$ cat src/rtl/mux8.sv
// mux8: eight-way data selector with a combinational view of the selected input
// and a registered, enable-gated capture of that selection.
module mux8 #(
    parameter int unsigned WIDTH = 8
) (
    input  logic             clk,
    input  logic             rst_n,
    input  logic [WIDTH-1:0] d0,
    input  logic [WIDTH-1:0] d1,
    input  logic [WIDTH-1:0] d2,
    input  logic [WIDTH-1:0] d3,
    input  logic [WIDTH-1:0] d4,
    input  logic [WIDTH-1:0] d5,
    input  logic [WIDTH-1:0] d6,
    input  logic [WIDTH-1:0] d7,
    input  logic [2:0]       sel,
    input  logic             en,
    output logic [WIDTH-1:0] out,
    output logic [2:0]       out_sel,
    output logic             out_valid,
    output logic [WIDTH-1:0] mux_comb
);

    logic [WIDTH-1:0] out_q;
    logic [2:0]       out_sel_q;
    logic             out_valid_q;

    // Select d[sel]; all eight codes are decoded, so no latch can form.
    always_comb begin
        mux_comb = '0;
        unique case (sel)
            3'd0: mux_comb = d0;
            3'd1: mux_comb = d1;
            3'd2: mux_comb = d2;
            3'd3: mux_comb = d3;
            3'd4: mux_comb = d4;
            3'd5: mux_comb = d5;
            3'd6: mux_comb = d6;
            3'd7: mux_comb = d7;
            default: mux_comb = '0;
        endcase
    end

    // Capture the selection on enabled edges; reset clears everything at once.
    always_ff @(posedge clk or negedge rst_n) begin
        if (!rst_n) begin
            out_q       <= '0;
            out_sel_q   <= 3'd0;
            out_valid_q <= 1'b0;
        end else if (en) begin
            out_q       <= mux_comb;
            out_sel_q   <= sel;
            out_valid_q <= 1'b1;
        end
    end

    assign out       = out_q;
    assign out_sel   = out_sel_q;
    assign out_valid = out_valid_q;

endmodule

$ cat config.mk
export PLATFORM = ihp-sg13g2
export DESIGN_NAME = mux8
export DESIGN_NICKNAME = d
export VERILOG_FILES = /design/src/rtl/mux8.sv
export SDC_FILE = /design/constraint.sdc
export NUM_CORES = 1
export LEC_CHECK = 0
export BUFFER_PORTS_ARGS = -buffer_cell sg13g2_buf_1
export CAP_MARGIN = 15
export CORE_MARGIN = 20
export CORE_UTILIZATION = 40
export DETAILED_ROUTE_END_ITERATION = 6
export GPL_TIMING_DRIVEN = 1
export HOLD_SLACK_MARGIN = 0.15
export PLACE_DENSITY = 0.81
export SLEW_MARGIN = 25
export SYNTH_ARGS = -nofsm -noshare
export SYNTH_HDL_FRONTEND = slang
export SYNTH_SLANG_ARGS = --single-unit
$ cat constraint.sdc
create_clock -name clk -period 0.8 [get_ports clk]
set_input_delay 0.08 -clock clk [delete_from_list [all_inputs] [get_ports clk]]
set_output_delay 0.08 -clock clk [all_outputs]
set_load 0.005 [all_outputs]
== Word-level counts from Yosys, hierarchy flattened ==
Cells that the tools add are included.

* Flip-flop bits (word level): 12
* Input bits: 70
* Output and inout port bits: 20

* Equal/unequal tests: 7
* Multiplexer cells: 1
* Reductions and logical operators: 1

{| class="wikitable"
|+ Operators by type and width
! cell !! number
|-
| 8-bit one-hot mux with 8 select lines || 1
|-
| 3-bit == test, second input constant || 4
|-
| 3-bit by 2-bit == test with 1-bit output, second input constant || 2
|-
| 3-bit by 1-bit == test with 1-bit output, second input constant || 1
|-
| 3-bit logical NOT || 1
|}

== Longest topological paths before layout ==
Gate-level depths: netlist of the first run.

* Word-level depth: 2
* Depth in mapped cells: 7
* Depth with buffers taken out: 4

== Worst setup path before layout of the first run ==
Ideal clock, no wire load.

* Kind: in2reg
* Start: input sel[1]
* End: register out_q[1] (netlist: out[1])
* Setup time: 0.122 ns
* Arrival time: 0.634 ns
* Data required time: 0.678 ns
* Slack: 0.044 ns
* Cell stages on the path: 6
* Path buffers: 2
* Cells stage by stage: buf_16 > buf_16 > mux2_1 > a22oi_1 > nand2_2 > mux2_1

* Cells in the longest elaborated chain, start to end: 2

{| class="wikitable"
|+ RTL lines
! element !! line !! text
|-
| from (decl) || 16 || <nowiki>input logic [2:0] sel,</nowiki>
|-
| 3-bit == test (tied with other cells) || 31 || <nowiki>unique case (sel)</nowiki>
|-
| 8-bit one-hot mux with 8 select lines * || 31 ||
|-
| net mux_comb[1] || 21 || <nowiki>output logic [WIDTH-1:0] mux_comb</nowiki>
|-
| to (signal assigned) || 51 || <nowiki>out_q <= mux_comb;</nowiki>
|-
| to (decl) || 24 || <nowiki>logic [WIDTH-1:0] out_q;</nowiki>
|}

The timed path passes the listed nets; every way through them passes the cells marked *.
A chain may end at the register's enable or synchronous reset.

== Worst setup path in the final report of the first run ==
* Start: input sel[1]
* End: output mux_comb[0]

* Cells in the longest elaborated chain, start to end: 2

{| class="wikitable"
|+ RTL lines
! element !! line
|-
| 3-bit == test (tied with other cells) || 31
|-
| 8-bit one-hot mux with 8 select lines * || 31
|-
| to (decl) || 21
|}

Mark *: on every way between the ends. The rest lies on a longest branch, timed or not.

==> flow_metrics.tcl, run 1 <==
set metrics [dict create \
    status "finished with violations" \
    violations "negative setup slack" \
    portBuffers 89 \
    yosysTopAreaCell "dfrbpq_1" \
    start_util_pct 42.5 \
    drive_gt1_share_pct 18.6 \
    path_cells "buf_16, buf_16, or2_1, o21ai_1, a221oi_1, nand2_1, buf_2" \
    rows 18 \
    drt-metal2-wl_um 3810 \
    power.share.sequential_pct 51.6 \
    nets 330 \
    max-cap-violations 0 \
    finalWirelength_um 6730 \
    synth_common_cells "22 x mux2_1, 14 x a22oi_1, 12 x dfrbpq_1, 12 x nand2_1, 11 x inv_1" \
    n_antenna_cell 0 \
    cts_htree_levels 1 \
    cpMostUsedCell "buf_16" \
    r2r_start "out[0]" \
    fin_crit_sh_pct 104 \
    die_w_um 112 \
    setup_viol 5 \
    path_max_fanout 7 \
    ios 90 \
    r2r_slack_ns 0.37 \
    synth_area_leaders "dfrbpq_1 28%, mux2_1 19%, a22oi_1 7.3%" \
    p_clk_share_pct 14.4 \
    drcViolationCount 0 \
    r2r_cells 2 \
    antenna_found_initial 0 \
    power_switching_mw 0.367 \
    cts_max_path_buffers 2 \
    wl_metal3_um 2720 \
    dr_total_vias 1373 \
    dp_hpwl_um 5380 \
    synth_flop_cell "dfrbpq_1" \
    synth_cells 131 \
    yosys_warnings 1 \
    die_y_um 112 \
    swShare_pct 21.1 \
    cp.arrival_ns 0.75 \
    holdWs_ns 0.161 \
    core_um2 4870 \
    ant_nets 0 \
    min_path_type "primary input to asynchronous set/reset pin" \
    grt_overflow 0 \
    post_drt_wl_per_cell_um 26.1 \
    cts_made_buffers 3 \
    critical_path.slowest_cell "a221oi_1" \
    path_clk_slew_ns 0.04 \
    clock_skew_ns 0 \
    p_per_area_nw_per_um2 528 \
    syn-cell-area_um2 2070 \
    period_minus_slack_ns 0.832 \
    timing.rr.end "out[0]" \
    vias_per_cell 5.32 \
    synth.top_cell.area_share_pct 28.4 \
    maxSlewHeadroom_pct 92.5 \
    cts_hold_buf 0 \
    clockRootBuffer "buf_4" \
    clk_latency_ns 0.17 \
    combPwrFrac_pct 34.0 \
    worst_pin_slew_ns 0.189 \
    areaGrowthSynthToFinish_pct 58.7 \
    hold_viol 0 \
    grtUsageTotal_pct 7.12 \
    fp.dieArea_um2 12500 \
    crit_type "primary input to output pin" \
    grt_pass1_vias 1401 \
    slowest_delay_ns 0.21 \
    grt_pass1_wl_um 9630 \
    synth_cell_type_count 26 \
    worstSetupStartpointType "primary input" \
    grt_max_degree 9 \
    slew_viol_final 0 \
    p_int_mw 1.37 \
    rsz0062_at_grt "yes" \
    globalplace.congestion 0.598 \
    power_leakage_nw 128 \
    synth_seq_cells 12 \
    worstPathRequired_ns 0.72 \
    seq_area_frac_synth_pct 28.4 \
    worst_slack_ns -0.0316 \
    drt_iter0_drc 83 \
    firstDrtPassIters 4 \
    ir_drop_uv 3670 \
    taps 0 \
    syn_nets 201 \
    clkSinkCount 12 \
    drv_fanout 0 \
    yosysMostFrequentCell "mux2_1" \
    cts_tree "built" \
    fmax_ghz 1.20 \
    postSynthAreaPerCell_um2 15.8 \
    wl_metal4_um 202 \
    p_total_mw 1.74 \
    crit_path_end_kind "output pin" \
]
logic make-up after synthesis:
| logic type | share of synthesized area [%] |
|---|---|
| buf+inv | 13.1 |
| compound gates | 13.7 |
| mux | 25.9 |
| flops | 28.4 |
| simple gates | 18.8 |
stage by stage:
stage                     instances  utilization, %  area [µm²]  setup WS [ns]  setup TNS (ns)
after floorplan                 131               -        2070         0.0439               0
after global placement          239            57.2        2790         -0.145           -1.76
after detailed placement        239            57.2        2790         -0.144           -1.98
after CTS                       258            64.0        3110        -0.0102         -0.0403
after global routing            258            67.5        3290        -0.0897          -0.385
final                           258            67.5        3290        -0.0316         -0.0958
power groups by stage:
stage          Sequential [mW]  Clock (mW)  Combinational (mW)
2_1_floorplan            0.904           0               0.274
3_3_place_gp             0.904           0               0.466
3_5_place_dp             0.905           0               0.473
4_1_cts                  0.897       0.258               0.541
5_1_grt                  0.901       0.280               0.644
6_report                 0.895       0.250               0.591
sequential cells by signal, summed over array words and instances (netlist names):
signal	count
out	8
out_sel	3
out_valid	1
area by class of cell:
| type | count | area, µm² |
|---|---|---|
| inverter | 11 | 59.9 |
| timing repair buffer | 134 | 1360 |
| clock buffer | 3 | 43.5 |
| fill | 240 | 1580 |
| multi-input combinational | 98 | 1230 |
| sequential | 12 | 588 |
cells in the final DEF (no fill, tap or decap), drive strengths merged, types with 2 or more instances in the layout:
cell / n
mux2: 27
a22oi: 14
nor2: 5
o21ai: 2
nand2b: 9
a221oi: 4
a21oi: 6
dfrbpq: 12
nor2b: 2
or2: 2
inv: 11
buf: 137
nand2: 14
nand3: 7
and3: 2
repair_timing:
action	in CTS	in global routing
endpoints found under the setup margin	8	10
resized for setup	22	18
gates cloned	0	0
endpoints found under the hold margin	0	0
setup buffers	16	2
pin swaps	10	8
worst max-delay path: cells and delay by family:
| kind | cells | cell delay (ns) |
|---|---|---|
| and+or+nand+nor | 2 | 0.17 |
| buffers and inverters | 3 | 0.20 |
| AOI/OAI and AO/OA | 2 | 0.29 |
worst max-delay path by stage:
stage	startpoint	to	slack (ns)	cells past startpoint
floorplan	sel[1]	out[1]	0.04	6
global placement	sel[2]	mux_comb[2]	-0.14	7
detailed placement	sel[2]	mux_comb[7]	-0.14	7
CTS	sel[0]	mux_comb[2]	-0.01	8
global route	sel[1]	mux_comb[0]	-0.09	7
finish	sel[1]	mux_comb[0]	-0.03	7
metal layers:
| layer | global-route usage, % | part of all wire (%) |
|---|---|---|
| Metal2 | 19.4 | 57 |
| Metal5 | 0 | 0 |
| Metal4 | 0 | 3.0 |
| Metal3 | 10.3 | 40 |
(Power assumes the default switching activity.)
==> run 2, diff against run 1 <==
RECOVER_POWER = 50   (was not set)
==> run 2 against run 1 <==
The flow still finishes with violations (negative setup slack). Sequential power barely moved. Clock-buffer cell count did not move. Sequential cell count did not move. Critical path depth did not move. Total power barely moved. Sequential share of layout area barely moved. Via count barely moved. Global-route usage did not move. Design area barely moved. Critical endpoint unchanged. Largest power group unchanged. Highest routed layer unchanged.
==> flow_metrics.tcl, run 2 (synthesis results as in run 1) <==
set metrics [dict create \
    status "finished with violations" \
    violations "negative setup slack" \
    cp.arrival_ns 0.75 \
    worstSetupStartpointType "primary input" \
    power_leakage_nw 129 \
    clockRootBuffer "buf_4" \
    taps 0 \
    cts_max_path_buffers 2 \
    ir_drop_uv 3670 \
    place_inst 239 \
    combPwrFrac_pct 34.0 \
    clock_skew_ns 0 \
    ios 90 \
    finalWirelength_um 6730 \
    drt-metal2-wl_um 3810 \
    rows 18 \
    n_antenna_cell 0 \
    ant_nets 0 \
    dr_total_vias 1374 \
    cts_htree_levels 1 \
    crit_path_end_kind "output pin" \
    postLayoutCellArea_um2 3280 \
    die_y_um 112 \
    power_switching_mw 0.367 \
    layout_common_cells "103 x buf_1, 22 x mux2_1, 17 x buf_2" \
    areaGrowthSynthToFinish_pct 58.6 \
    cts_made_buffers 3 \
    multi_input_area_um2 1230 \
    antenna_found_initial 0 \
    rsz0062_at_grt "yes" \
    portBuffers 89 \
    grt_pass1_vias 1401 \
    worst_slack_ns -0.0316 \
    die_w_um 112 \
    dpl_cell_area_um2 2790 \
    clk_latency_ns 0.17 \
    worst_pin_slew_ns 0.224 \
    cts_hold_buf 0 \
    num-fill-cells 239 \
    path_max_fanout 7 \
    seqCellArea_um2 588 \
    fin_crit_sh_pct 104 \
    clkSinkCount 12 \
    final_cells 258 \
    min_path_type "primary input to asynchronous set/reset pin" \
    nets 330 \
    power.share.sequential_pct 51.6 \
    core_um2 4870 \
    grt_max_degree 9 \
    p_per_area_nw_per_um2 528 \
    grtUsageTotal_pct 7.12 \
    hold_viol 0 \
    post_drt_wl_per_cell_um 26.1 \
    worstPathRequired_ns 0.72 \
    post-place-ws_ns -0.144 \
    setup_viol 5 \
    wl_metal4_um 202 \
    path_clk_slew_ns 0.04 \
    slew_viol_final 0 \
    fmax_ghz 1.20 \
    fp.dieArea_um2 12500 \
    grt_pass1_wl_um 9630 \
    p_clk_share_pct 14.4 \
    layout_commonest_cell "buf_1" \
    start_util_pct 42.5 \
    drive_gt1_share_pct 18.2 \
    swShare_pct 21.1 \
    grt_overflow 0 \
    max-cap-violations 0 \
    maxSlewHeadroom_pct 91.1 \
    postLayoutCoreUtil_pct 67.5 \
    drv_fanout 0 \
    drcViolationCount 0 \
    wl_metal3_um 2720 \
    crit_type "primary input to output pin" \
    globalplace.congestion 0.598 \
    vias_per_cell 5.33 \
    period_minus_slack_ns 0.832 \
    drt_iter0_drc 81 \
    firstDrtPassIters 4 \
    largest_reg_flops 8 \
    dp_hpwl_um 5380 \
    cts_tree "built" \
    p_int_mw 1.37 \
]
run 2: power groups by stage:
stage | logic [mW] | registers, mW | clock network (mW)
6_report | 0.590 | 0.895 | 0.250
5_1_grt | 0.643 | 0.901 | 0.280
4_1_cts | 0.541 | 0.897 | 0.258
3_5_place_dp | 0.473 | 0.905 | 0
3_3_place_gp | 0.466 | 0.904 | 0
2_1_floorplan | 0.274 | 0.904 | 0
run 2: what timing repair did:
action,CTS,global route
setup buffers,16,2
gates resized for setup,22,18
endpoints found under the setup margin,8,10
endpoints found under the hold margin,0,0
pin swaps,10,8
run 2: stage by stage:
| stage | TNS, ns | hold slack, ns | power, mW |
|---|---|---|---|
| finish | -0.0958 | 0.160 | 1.74 |
| global route | -0.385 | 0.161 | 1.82 |
| CTS | -0.0403 | 0.162 | 1.70 |
| detailed placement | -1.98 | 0.290 | 1.38 |
| global placement | -1.76 | 0.287 | 1.37 |
| floorplan | 0 | 0.177 | 1.18 |
run 2: worst paths after layout:
path | start | endpoint | slack (ns) | depth (start not counted)
setup / recovery | sel[1] | mux_comb[0] | -0.03 | 7
max in group asynchronous | rst_n | out[4] | 0.35 | 2
hold reg to reg | out[5] | out[5] | 0.30 | 2
min in group clk | en | out_valid | 0.19 | 2
hold / removal | rst_n | out_sel[2] | 0.16 | 1
setup reg to reg | out[0] | out[0] | 0.37 | 2
run 2: per-layer routing:
metal / share of wire [%] / vias to the layer above / track usage (%)
Metal1: - / 734 / -
Metal2: 57 / 610 / 19.4
Metal3: 40 / 30 / 10.3
Metal4: 3.0 / 0 / 0
Metal5: 0 / - / 0
run 2: worst max-delay path, stage by stage:
cell,delay (ns)
buf_16,0.05
buf_16,0.06
or2_1,0.09
o21ai_1,0.08
a221oi_1,0.21
nand2_1,0.08
buf_2,0.09
run 2: cell type report:
cell class / instances / share of cell area [%]
repair buffers: 134 / 41.5
multi-input cells: 98 / 37.5
flip-flops and latches: 12 / 17.9
inverters: 11 / 1.82
clock buffers: 3 / 1.33
==> run 3, diff against run 2 <==
CORE_MARGIN = not set   (was 20)
==> run 3 against run 2 <==
The run still ends with negative setup slack unresolved. Worst hold slack better by 0.022 ns. Critical path type unchanged. Die area shrank 8.7%. Sequential power is essentially flat. Largest cell class unchanged. Via count up 2.6%. Clock power is 2% higher. Clock skew is the same. Non-clock buffer count increased by 3. Highest routed layer unchanged. Clock-buffer cell count unchanged. Register-to-register slack hardly changed. Setup slack lost 0.0097 ns. Wire length shrank 3.3%.
==> flow_metrics.tcl, run 3 (synthesis results as in run 1) <==
set metrics [dict create \
    r2r_cells 2 \
    setup_tns_ns -0.126 \
    fmax_ghz 1.19 \
    clk_latency_ns 0.17 \
    ant_nets 0 \
    layout_common_cells "113 x buf_1, 22 x mux2_1, 14 x a22oi_1" \
    post_drt_wl_per_cell_um 24.9 \
    drive_gt1_share_pct 15.7 \
    crit_path_end_kind "output pin" \
    p_per_area_nw_per_um2 536 \
    status "finished with violations" \
    dr_total_vias 1410 \
    die_y_um 107 \
    place_inst 239 \
    hold_viol 0 \
    cpLargestDelayFamily "buffers and inverters" \
    globalplace.congestion 0.626 \
    setup_viol 4 \
    ios 90 \
    antenna_found_initial 0 \
    grt_max_degree 9 \
    rsz0062_at_grt "yes" \
    grtUsageTotal_pct 7.75 \
    firstDrtPassIters 4 \
    rows 18 \
    hold_depth 2 \
    die_w_um 107 \
    vias_per_cell 5.40 \
    slew_viol_final 0 \
    ir_drop_uv 2330 \
    worstHoldStart "en" \
    drt_iter0_drc 55 \
    cts_tree "built" \
    finalWirelength_um 6500 \
    r2r_start "out[7]" \
    timing.rr.end "out[7]" \
    worstSetupStartpointType "primary input" \
    dp_hpwl_um 5200 \
    violations "negative setup slack" \
    postLayoutCoreUtil_pct 66.1 \
    clockRootBuffer "buf_4" \
    path_cells "buf_16, buf_16, buf_8, nand3_1, o21ai_1, a221oi_1, buf_2, nand2_2, buf_2" \
    worstPathRequired_ns 0.72 \
    cp.arrival_ns 0.76 \
    fp.dieArea_um2 11400 \
    critical_path.slowest_cell "a221oi_1" \
    holdWs_ns 0.181 \
    hold-path-endpoint "out_valid" \
    slowest_delay_ns 0.15 \
    grt_pass1_wl_um 9630 \
    n_antenna_cell 0 \
    min_path_type "primary input to flip-flop" \
    path_clk_slew_ns 0.04 \
    worst_pin_slew_ns 0.188 \
    areaGrowthSynthToFinish_pct 55.3 \
    cts_hold_buf 0 \
    clock_skew_ns 0 \
    r2r_slack_ns 0.38 \
    core_um2 4870 \
    largest_reg_flops 8 \
    drv_fanout 0 \
    period_minus_slack_ns 0.841 \
    cts_made_buffers 3 \
    path_max_fanout 8 \
    portBuffers 89 \
    num-fill-cells 258 \
    worst_slack_ns -0.0413 \
    max-cap-violations 0 \
    taps 0 \
    grt_overflow 0 \
    clkSinkCount 12 \
    cp_num_buf_inv 5 \
    final_cells 261 \
    maxSlewHeadroom_pct 92.5 \
    cts_htree_levels 1 \
    start_util_pct 42.5 \
    drcViolationCount 0 \
    cts_max_path_buffers 2 \
    crit_type "primary input to output pin" \
    grt_pass1_vias 1501 \
    layout_commonest_cell "buf_1" \
    power_leakage_nw 129 \
    p_total_mw 1.72 \
    fin_crit_sh_pct 105 \
    nets 333 \
]
## run 3: metal layers
metal	vias to the layer above	track usage (%)	wire, µm
Metal2	629	20.1	3550
Metal1	741	-	-
Metal3	40	11.3	2660
Metal4	0	0.728	292
Metal5	-	0	0
## run 3: final cells by class
class | instances | area, µm² | area share [%]
sequential | 12 | 588 | 18.3
inverter | 11 | 59.9 | 1.86
clock buffer | 3 | 43.5 | 1.35
timing repair buffer | 137 | 1290 | 40.1
multi-input combinational | 98 | 1230 | 38.4
## run 3: what timing repair did
item | in CTS | in global routing
pin swaps | 10 | 12
setup buffers | 11 | 10
cloned | 0 | 0
endpoints found under the hold margin | 0 | 0
endpoints found under the setup margin | 8 | 10
resized for setup | 18 | 10
## run 3: how the worst max path moves through the flow
stage	endpoint	start	slack (ns)	cells after the start
final	mux_comb[4]	sel[1]	-0.04	9
after detailed placement	mux_comb[2]	sel[2]	-0.15	7
after global routing	mux_comb[4]	sel[1]	-0.09	9
after global placement	out[6]	sel[1]	-0.12	7
after floorplan	out[1]	sel[1]	0.04	6
after CTS	mux_comb[4]	sel[1]	-0.05	8
## run 3: where the power goes
part	switching, mW	internal, mW	total [mW]
Combinational	0.234	0.341	0.575
Clock	0.116	0.138	0.254
Sequential	0.0199	0.874	0.894
## run 3: worst reg2reg max path: stages (launching register included)
cell and delay (ns):
dfrbpq_1 0.19, inv_1 0.04, a22oi_1 0.07
## run 3: through the flow
| stage | area, µm² | setup WS, ns |
|---|---|---|
| finish | 3220 | -0.0413 |
| global route | 3220 | -0.0915 |
| CTS | 3080 | -0.0515 |
| detailed placement | 2830 | -0.153 |
| global placement | 2830 | -0.120 |
| floorplan | 2070 | 0.0439 |
